===== config.mk =====
export PLATFORM = ihp-sg13g2
export DESIGN_NAME = fetch_queue
export DESIGN_NICKNAME = d
export VERILOG_FILES = /design/src/rtl/fetch_queue_pkg.sv /design/src/rtl/fetch_queue_storage.sv /design/src/rtl/fetch_queue.sv
export SDC_FILE = /design/constraint.sdc
export NUM_CORES = 1
export LEC_CHECK = 0
export ABC_AREA = 1
export ABC_CLOCK_PERIOD_IN_PS = 4600
export BUFFER_PORTS_ARGS = -buffer_cell sg13g2_buf_2
export CORE_AREA = 18 18 273 276
export DETAILED_ROUTE_END_ITERATION = 6
export DIE_AREA = 0 0 291 294
export GPL_ROUTABILITY_DRIVEN = 1
export GPL_TIMING_DRIVEN = 0
export PLACE_DENSITY_LB_ADDON = 0.25
export SETUP_SLACK_MARGIN = 0.02
export SLEW_MARGIN = 5
export SYNTH_ARGS = -nofsm -noshare
export SYNTH_HDL_FRONTEND = slang
export SYNTH_SLANG_ARGS = --single-unit

===== constraint.sdc =====
create_clock -name clk -period 4.6 [get_ports clk]
set_input_delay 0.23 -clock clk [delete_from_list [all_inputs] [get_ports clk]]
set_output_delay 0.23 -clock clk [all_outputs]
set_load 0.05 [all_outputs]

===== src/rtl/fetch_queue_pkg.sv =====
// Shared types and defaults for the instruction fetch queue.
// The default geometry is a 4-entry queue fed by a 512-byte instruction ROM.
package fetch_queue_pkg;

    localparam int unsigned FQ_DEPTH  = 4;
    localparam int unsigned FQ_ROM_AW = 9;

    localparam logic [31:0] NOP_INSTR = 32'h0000_0000;

    typedef struct packed {
        logic [31:0] pc;
        logic [31:0] instr;
    } fq_entry_t;

    // Instruction addresses are always word aligned.
    function automatic logic [31:0] fq_align_pc(input logic [31:0] pc);
        return pc & ~32'h0000_0003;
    endfunction

endpackage


===== src/rtl/fetch_queue_storage.sv =====
// Entry array for the fetch queue: one write port, one combinational read port.
// Contents are deliberately not reset; validity is tracked by the owner.
module fetch_queue_storage
    import fetch_queue_pkg::*;
#(
    parameter int unsigned DEPTH = FQ_DEPTH,
    parameter int unsigned PW    = $clog2(DEPTH)
) (
    input  logic            clk,
    input  logic            i_we,
    input  logic [PW-1:0]   i_waddr,
    input  fq_entry_t       i_wdata,
    input  logic [PW-1:0]   i_raddr,
    output fq_entry_t       o_rdata
);

    fq_entry_t r_mem [DEPTH];

    always_ff @(posedge clk) begin
        if (i_we) begin
            r_mem[i_waddr] <= i_wdata;
        end
    end

    assign o_rdata = r_mem[i_raddr];

endmodule


===== src/rtl/fetch_queue.sv =====
// Instruction fetch queue: walks a fetch pointer through a combinational ROM,
// buffers {pc, instr} pairs and presents the head entry to the decode stage.
module fetch_queue
    import fetch_queue_pkg::*;
#(
    parameter int unsigned DEPTH  = FQ_DEPTH,
    parameter int unsigned ROM_AW = FQ_ROM_AW
) (
    input  logic                     clk,
    input  logic                     reset,
    output logic [ROM_AW-1:0]        rom_addr,
    input  logic [31:0]              rom_data,
    input  logic                     deq,
    input  logic                     redirect,
    input  logic [31:0]              redirect_pc,
    output logic                     out_valid,
    output logic [31:0]              out_instr,
    output logic [31:0]              out_pc,
    output logic [31:0]              out_pc_plus4,
    output logic [$clog2(DEPTH):0]   count
);

    localparam int unsigned PW = $clog2(DEPTH);
    localparam int unsigned CW = PW + 1;

    logic [PW-1:0] r_head;
    logic [PW-1:0] r_tail;
    logic [CW-1:0] r_count;
    logic [31:0]   r_fpc;

    logic [PW-1:0] w_head_nxt;
    logic [PW-1:0] w_tail_nxt;
    logic [CW-1:0] w_count_nxt;
    logic [31:0]   w_fpc_nxt;

    logic          w_full;
    logic          w_valid;
    logic          w_pop;
    logic          w_push;
    fq_entry_t     w_wr_entry;
    fq_entry_t     w_head_entry;

    assign w_full  = (r_count == CW'(DEPTH));
    // Gating with reset keeps the outputs quiet the instant reset rises.
    assign w_valid = (r_count != '0) && !reset;
    assign w_pop   = deq && w_valid && !redirect;
    assign w_push  = !redirect && (!w_full || w_pop);

    assign w_wr_entry.pc    = r_fpc;
    assign w_wr_entry.instr = rom_data;

    fetch_queue_storage #(
        .DEPTH (DEPTH),
        .PW    (PW)
    ) u_storage (
        .clk     (clk),
        .i_we    (w_push),
        .i_waddr (r_tail),
        .i_wdata (w_wr_entry),
        .i_raddr (r_head),
        .o_rdata (w_head_entry)
    );

    always_comb begin
        w_head_nxt  = r_head;
        w_tail_nxt  = r_tail;
        w_count_nxt = r_count;
        w_fpc_nxt   = r_fpc;
        if (redirect) begin
            w_head_nxt  = '0;
            w_tail_nxt  = '0;
            w_count_nxt = '0;
            w_fpc_nxt   = fq_align_pc(redirect_pc);
        end else begin
            if (w_pop) begin
                w_head_nxt = r_head + PW'(1);
            end
            if (w_push) begin
                w_tail_nxt = r_tail + PW'(1);
                w_fpc_nxt  = r_fpc + 32'd4;
            end
            unique case ({w_push, w_pop})
                2'b10:   w_count_nxt = r_count + CW'(1);
                2'b01:   w_count_nxt = r_count - CW'(1);
                default: w_count_nxt = r_count;
            endcase
        end
    end

    always_ff @(posedge clk or posedge reset) begin
        if (reset) begin
            r_head  <= '0;
            r_tail  <= '0;
            r_count <= '0;
            r_fpc   <= '0;
        end else begin
            r_head  <= w_head_nxt;
            r_tail  <= w_tail_nxt;
            r_count <= w_count_nxt;
            r_fpc   <= w_fpc_nxt;
        end
    end

    always_comb begin
        out_valid    = w_valid;
        out_instr    = NOP_INSTR;
        out_pc       = '0;
        out_pc_plus4 = '0;
        if (w_valid) begin
            out_instr    = w_head_entry.instr;
            out_pc       = w_head_entry.pc;
            out_pc_plus4 = w_head_entry.pc + 32'd4;
        end
    end

    assign count    = reset ? '0 : r_count;
    assign rom_addr = r_fpc[ROM_AW-1:0];

endmodule


## Word level (Yosys, flattened, before mapping)

Memories as Yosys holds them, arrays and structs flattened.
Index checks and enable logic that the tools add are counted.

| cells by class | value |
|---|---|
| reduce and logical (&&, ||, !) cells | 12 |
| add/sub/neg operators | 6 |
| multiplexer cells | 14 |
| equality and inequality tests | 3 |

Operators by type and width:

| cell | number |
|---|---|
| $mux 32 | 5 |
| $add 32x3->32 const B | 2 |
| $mux 2 | 4 |
| $mux 3 | 2 |
| $pmux 3 s2 | 1 |
| $reduce_bool 3->1 | 2 |
| $add 2x1->2 const B | 2 |
| $logic_and 1x1->1 | 4 |
| $reduce_bool 2->1 | 2 |
| $add 3x1->3 const B | 1 |
| $eq 3x3->1 const B | 1 |
| $logic_not 1->1 | 3 |
| $sub 3x1->3 const B | 1 |
| $eq 2x1->1 const B | 1 |
| $eq 2x2->1 const B | 1 |
| $mux 1 | 2 |
| $logic_or 1x1->1 | 1 |

| word-level totals | value |
|---|---|
| memories kept | 1 |
| output and inout port bits | 109 |
| bits in registers | 39 |
| RAM bits | 256 |

Memory list:

| memory | words | bits a word | rd ports | clocked after Yosys merged registers in | write ports | RTL line | source |
|---|---|---|---|---|---|---|---|
| u_storage.r_mem | 4 | 64 | 1 | 0 | 1 | fetch_queue_storage.sv:17 | `fq_entry_t r_mem [DEPTH];` |

## Logic depth before layout (Yosys ltp)

Gate-level depths: netlist of run 1.

| logic depth | value |
|---|---|
| depth in word-level cells | 9 |
| gate-level depth with buffers | 24 |
| depth with buffers taken out | 23 |

## Modules after synthesis

A second synthesis of run 1 with hierarchy kept.

| unflattened totals | value |
|---|---|
| cell total of the unflattened synthesis | 2183 |
| area, all modules | 30757.0 um2 |

Modules (own cells, without submodules):

| module | area an instance (um2) | instances | cells each | sequential area each (um2) |
|---|---|---|---|---|
| fetch_queue_storage | 25410.7 | 1 | 1729 | 12541.1 |
| fetch_queue | 5346.3 | 1 | 454 | 1812.6 |

## Worst setup path after synthesis of run 1

No wires, ideal clock.

| timing path | value |
|---|---|
| path type | reg2out |
| start point | reg r_head[0] |
| end point | out out_pc_plus4[29] |
| data arrival time | 2.528 ns |
| stages on the path, launching flop included | 21 |
| path slack | 1.842 ns |
| path through | dfrbpq_1 -> buf_4 -> buf_2 -> o21ai_1 -> a21oi_1 -> a21oi_1 -> nor2_1 -> nand2_2 -> nor2_2 -> nand2b_2 -> nor2_2 -> nand2b_2 -> nor2_2 -> nand2b_2 -> nor2_2 -> nand4_1 -> nor3_2 -> nand4_1 -> nor3_2 -> a21oi_1 -> nor3_1 |

| between the ends | value |
|---|---|
| cells in the longest elaborated chain, start to end | 3 |

Ends and longest elaborated chain:

| element | RTL line | source |
|---|---|---|
| from (decl) | fetch_queue.sv:26 | `logic [PW-1:0] r_head;` |
| from (signal assigned) | fetch_queue.sv:97 | `r_head <= w_head_nxt;` |
| $mem_v2 4x64 | -- |  |
| $add 32x3->32 | fetch_queue.sv:112 | `out_pc_plus4 = w_head_entry.pc + 32'd4;` |
| $mux 32 | fetch_queue.sv:109 | `if (w_valid) begin` |
| to (decl) | fetch_queue.sv:19 | `output logic [31:0] out_pc_plus4,` |

Every way passes these cells.

## Worst setup path in the final report of run 1

| timing path | value |
|---|---|
| start point | reg r_head[0] |
| end point | out out_pc_plus4[31] |

Same word-level chain as after synthesis.

==> metrics, run 1 <==
first drt pass iteration count 5; worst-case clock skew around 7.2 ps; wire length per cell ~29 um; Commonest cells post-synth nand2_1, o21ai_1, dfrbpq_1; pin count of the biggest net entering global routing 9; crit path kind flop to output pin; Seq cells post-synth 285; Primary FF master, synth dfrbpq_1; Total Routing Usage GR 0.101; Final Hold Viols 0; Rows between 60 and 70; Layout area overhead 24.4%; I/O Buffers 167; reg2reg setup slack approximately 1200 ps; XOR/XNOR Fraction of Synth Area 0.00733; WHS Path Cells 3; Reg-to-Reg Start r_head[0]$_DFFE_PP0P_; Pleak roughly 2200 nW; P per Cell Area between 200 and 300 nW/um2; Final Net Count approximately 2400; Finished Layout Cells between 2000 and 2500; slew margin rel. 0.827; largest area contributor in the netlist dfrbpq_1; number of remaining DRC errors 0; Worst Path Required between 4000 and 5000 ps; maximum root-to-sink buffer count 3; CP top delay family buffers and inverters; crit-path max cell delay ~210 ps; fill count between 3000 and 4000; mux cell area share after synthesis 0.000704; setup_tns 0 ps; GRT Residual Overflow 0; Final Setup Violations 0; CTS Buf Count 45; top sig layer Metal5; Simple-Gate Fraction of Synth Area 0.205; tap cells 0; wirelength, routed between 60 and 70 mm; multi-input logic area roughly 10000 um2; Hold Crit Class input pin to flop; CTS tree done; Via density ~5.7; Metal3 WL 28.8 mm; cells along the critical path buf_4 > buf_2 > buf_1 > buf_1 > buf_1 > buf_1 > buf_1 > buf_1 > buf_1 > buf_1 > buf_1 > a21oi_1 > o21ai_1 > nand2_1 > nor3_2 > nand4_1 > buf_4 > nor3_2 > nand2_1 > nor2_1 > nand3_1 > nand2_1 > buf_2; average cell area after synthesis 14.9 um2; Post-DP HPWL 52.7 mm; fmax ~250 MHz; R2R Path End r_head[1]$_DFFE_PP0P_; YS warnings 1; clock-pin transition on the worst setup and hold timing paths about 30 ps; Slew @ Worst Pin about 430 ps; top cells by area, synth dfrbpq_1, o21ai_1, nand2_1; status finished, final reports clean; DR iter-0 viols around 790; Post-Syn Area between 20000 and 30000 um2; FF/Latch Area roughly 14000 um2; Metal2 Wirelength between 30 and 40 mm; wire length on Metal4 around 2.5 mm; first-pass GRT wire length 98.6 mm; GPL Wtd Cong ~0.55; Core ar. about 65000 um2; number of global-route vias before repair around 13000; unrepaired setup endpoints after global routing no; initial antenna violation count 0; Synth Instances between 1500 and 2000; clock latency on the worst-skew pair 310 ps; htree depth 3; Reg2Reg Depth 19; top-area cell type share of the netlist area 0.542; sequential area share after synthesis 0.542; Die ar. 85600 um2; Via Count roughly 13000; share of cells above drive strength 1 0.106; crit-path max FO 8; clk root buf buf_8; Period Utilization, post-route 0.880; count of final max-slew check failures 0; # clock sinks 285; Worst EP arrival ~3800 ps; Buf/Inv on CP 13; most frequent cell after synthesis nand2_1; critical path's slowest cell buf_1; Critical Path Sink Type output pin; fin crit period 4050 ps; Worst path most repeated cell buf_1; number of inserted diodes 0; width of the chip 291 um; starting density of the core 0.394; Compound-Gate Fraction of Synth Area 0.174; die height 294 um; post-synth cell types 30; io pins 177; Hold Path End r_fpc[15]$_DFFE_PP0P_; VDD IR max roughly 7500 uV; Post-Place Cells around 2300; start point of the worst min-delay path redirect_pc[15]; Worst setup SP type flop; max-fanout violation count 0; max-cap check violation count 0; largest family of logic cells by synthesized area simple AND/OR/NAND/NOR gates; remaining antenna violation count 0
-- report_power, final --
group / internal [mW] / switching (mW) / total (mW)
Combinational: 0.511 / 0.966 / 1.48
Clock: 1.42 / 0.759 / 2.18
Sequential: 4.46 / 0.267 / 4.72
Total: 6.39 / 1.99 / 8.38
-- logic make-up after synthesis --
| group | Yosys count |
|---|---|
| compound gates | 483 |
| xor+xnor | 13 |
| buf+inv | 284 |
| flops | 285 |
| mux | 1 |
| other cells | 2 |
| simple gates | 659 |
-- worst max path at each step --
stage	startpoint	end	cells past startpoint
after floorplan	r_head[0]$_DFFE_PP0P_	out_pc_plus4[29]	20
after global placement	r_head[0]$_DFFE_PP0P_	out_pc_plus4[31]	17
after detailed placement	r_head[0]$_DFFE_PP0P_	out_pc_plus4[31]	22
after CTS	r_head[0]$_DFFE_PP0P_	out_pc_plus4[31]	22
after global routing	r_head[0]$_DFFE_PP0P_	out_pc_plus4[31]	23
final	r_head[0]$_DFFE_PP0P_	out_pc_plus4[31]	23
-- state kept, by name, summed over array words and instances (netlist names) --
signal           cells
r_fpc               30
u_storage.r_mem    248
r_head               2
r_count              3
r_tail               2
-- worst min-delay path: cells and delay by family --
kind,cells,cell delay [ps]
buf+inv,1,60
simple gates,1,60
compound gates,1,30
-- placed cells by master, fill, tap and decap left out, types with 67 or more instances in the layout --
master,n
nand3_1,80
inv_1,150
nor2_1,67
tiehi,248
a21oi_1,122
dfrbpq_1,285
buf_2,168
nand2_1,380
buf_1,246
o21ai_1,328
nand2b_1,67
-- per-stage QoR --
| step | util | hold WS, ps | total power, mW | area [um2] | worst slack, ps |
|---|---|---|---|---|---|
| 6_report | 0.490 | 107 | 8.38 | 32000 | 551 |
| 2_1_floorplan | - | 262 | 5.70 | 27600 | 1840 |
| 5_1_grt | 0.490 | 87.6 | 8.70 | 32000 | 147 |
| 3_5_place_dp | 0.458 | 279 | 6.21 | 30000 | 611 |
| 3_3_place_gp | 0.445 | 274 | 6.10 | 29100 | 1190 |
| 4_1_cts | 0.489 | 82.2 | 8.38 | 32000 | 267 |
-- area by class of cell --
type                    instances  share of cell area
tie cells                     254              0.0576
flip-flops and latches        285               0.436
inverters                     154              0.0267
repair buffers                287              0.0747
plain buffers                 130              0.0300
clock buffers                  50              0.0640
multi-input cells            1156               0.311
-- routing by layer --
metal,up-vias,global-route usage
Metal5,-,0
Metal4,6,0.00483
Metal3,309,0.155
Metal2,6110,0.254
Metal1,6794,-
-- repair_timing --
action | in CTS | in global routing
setup endpoints to repair | 0 | 3
setup buffers | 0 | 2
hold buffers | 0 | 0
resized for setup | 0 | 0
No activity file was read; power rests on OpenSTA's default activity.
==> inputs of run 2 (changes only) <==
ABC_CLOCK_PERIOD_IN_PS = 5020   (was 4600)
clock period = 5.02 ns   (was 4.6 ns; I/O delays follow)
==> metrics, run 2 (same netlist as run 1, synthesis figures left out) <==
I/O Buffers 167 (unchanged); Rows 68 (unchanged); fin crit period between 4000 and 5000 ps; Via density 5.69 (-0.30%); Metal4 Resource Use GR 0.00483 (unchanged); io pins 177 (unchanged); Post-DP HPWL 52.7 mm (unchanged); wirelength, routed 66.3 mm (-0.11%); slew margin rel. 0.830 (+0.00295); P per Cell Area 240 nW/um2 (-8.4%); largest reg by FF count u_storage.r_mem; max-fanout violation count 0 (unchanged); Via Count 13168 (-0.39%); Layout area overhead 24.3% (about the same); crit-path max cell delay 390 ps (+180 ps); fmax roughly 230 MHz; Die ar. 85600 um2 (unchanged); status finished, final reports clean; number of inserted diodes 0 (unchanged); Reg2Reg Depth 19 (unchanged); Worst setup SP type flop; FF/Latch Area 14000 um2 (unchanged); Largest regs u_storage.r_mem x248, r_fpc x30, r_count x3; width of the chip 291 um (unchanged); Buf/Inv on CP 12 (-1); clock latency on the worst-skew pair 310 ps (about the same); Critical Path Stages 22 (-4.3%); GR Metal3 Demand/Resource 0.155 (unchanged); Final Net Count 2379 (-0.084%); first-pass GRT wire length 98.6 mm (unchanged); CTS Buf Count 45 (unchanged); pin count of the biggest net entering global routing 9 (unchanged); Post-CTS Setup Bufs 0 (unchanged); total power 7.68 mW (-8.4%); multi-input logic area 9960 um2 (unchanged); Worst path most repeated cell buf_1; CP top delay family buffers and inverters; max reg flops 248 (unchanged); GRT busiest layer Metal2; initial antenna violation count 0 (unchanged); maximum root-to-sink buffer count 3 (unchanged); starting density of the core 0.394 (unchanged); setup_tns 0 ps (unchanged); die height 294 um (unchanged); Area after DPL 30000 um2 (unchanged); count of final max-slew check failures 0 (unchanged); Worst EP arrival 4060 ps (+240 ps); critical path's slowest cell nand4_1; CTS tree done; Worst Path Required 4770 ps (+400 ps); remaining antenna violation count 0 (unchanged); PostCTS Resize Cnt 0 (unchanged); VDD IR max 6870 uV (-8.8%); unrepaired setup endpoints after global routing no; wire length per cell 28.6 um (about the same); Critical Path Sink Type output pin; share of cells above drive strength 1 0.106 (-0.000340); Period Utilization, post-route 0.858; Core ar. 65400 um2 (unchanged); first drt pass iteration count 5 (unchanged); Metal2 usage in global routing 0.254 (unchanged); # clock sinks 285 (unchanged); htree depth 3 (unchanged); post-route design area 32000 um2 (about the same); number of remaining DRC errors 0 (unchanged); hold_buf cts 0 (unchanged); Hold Crit Class input pin to flop; clock-pin transition on the worst setup and hold timing paths 30 ps (about the same); Final Hold Viols 0 (unchanged); Slew @ Worst Pin 426 ps (-7.40 ps); Final Setup Violations 0 (unchanged); crit-path max FO 8 (unchanged); worst-case clock skew 8.99 ps (+1.80 ps); DR iter-0 viols 801 (+1.0%); GPL Wtd Cong 0.548 (unchanged); max-cap check violation count 0 (unchanged); GRT Residual Overflow 0 (unchanged); number of global-route vias before repair 13252 (unchanged); Total Routing Usage GR 0.101 (unchanged); tap cells 0 (unchanged); Hold Slack 128 ps (+21.5 ps); crit path kind flop to output pin; cells along the critical path buf_4 > buf_2 > buf_1 > buf_1 > buf_1 > buf_1 > buf_1 > buf_1 > buf_1 > buf_1 > buf_1 > a21oi_1 > o21ai_1 > nand2_1 > nor3_2 > nand4_1 > nor3_2 > nand2_1 > nor2_1 > nand3_1 > nand2_1 > buf_2; fill count 3926 (-0.025%); most frequent cells in the layout nand2_1, o21ai_1, dfrbpq_1; most common cell after layout, fill and taps aside nand2_1; Pleak 2240 nW (about the same); WHS Path Cells 3 (unchanged); clk root buf buf_8
run 2: area by class of cell:
cell class | count | share of cell area
inverters | 154 | 0.0268
multi-input cells | 1156 | 0.311
tie cells | 254 | 0.0576
plain buffers | 130 | 0.0300
clock buffers | 50 | 0.0641
repair buffers | 285 | 0.0741
flip-flops and latches | 285 | 0.436
run 2: metal layers:
layer | wire length, um | part of all wire
Metal5 | 6 | 0.000091
Metal4 | 2730 | 0.041
Metal3 | 28700 | 0.43
Metal2 | 34800 | 0.53
run 2: power breakdown:
part	total (mW)	switching [mW]	internal, mW
Clock	1.99	0.693	1.30
Sequential	4.33	0.244	4.08
Combinational	1.35	0.884	0.469
Total	7.68	1.82	5.85
run 2: final timing paths:
| kind | slack (ps) | start | end |
|---|---|---|---|
| max in group asynchronous | 4050 | reset | r_fpc[2]$_DFFE_PP0P_ |
| hold / removal | 130 | redirect_pc[15] | r_fpc[15]$_DFFE_PP0P_ |
| min in group asynchronous | 480 | reset | r_fpc[10]$_DFFE_PP0P_ |
| hold reg to reg | 290 | u_storage.r_mem[1][25]$_DFFE_PP_ | u_storage.r_mem[1][25]$_DFFE_PP_ |
| setup / recovery | 710 | r_head[0]$_DFFE_PP0P_ | out_pc_plus4[31] |
| setup reg to reg | 1600 | r_head[0]$_DFFE_PP0P_ | r_head[1]$_DFFE_PP0P_ |
run 2: tightest hold or removal path: stages:
cell	delay, ps
buf_2	60
nor2_1	60
a21oi_1	30
run 2: through the flow:
step,setup slack (ps),cells,utilization
6_report,712,2314,0.489
5_1_grt,225,2314,0.489
4_1_cts,666,2314,0.489
3_5_place_dp,1010,2264,0.458
3_3_place_gp,1590,2146,0.445
2_1_floorplan,2240,1979,-
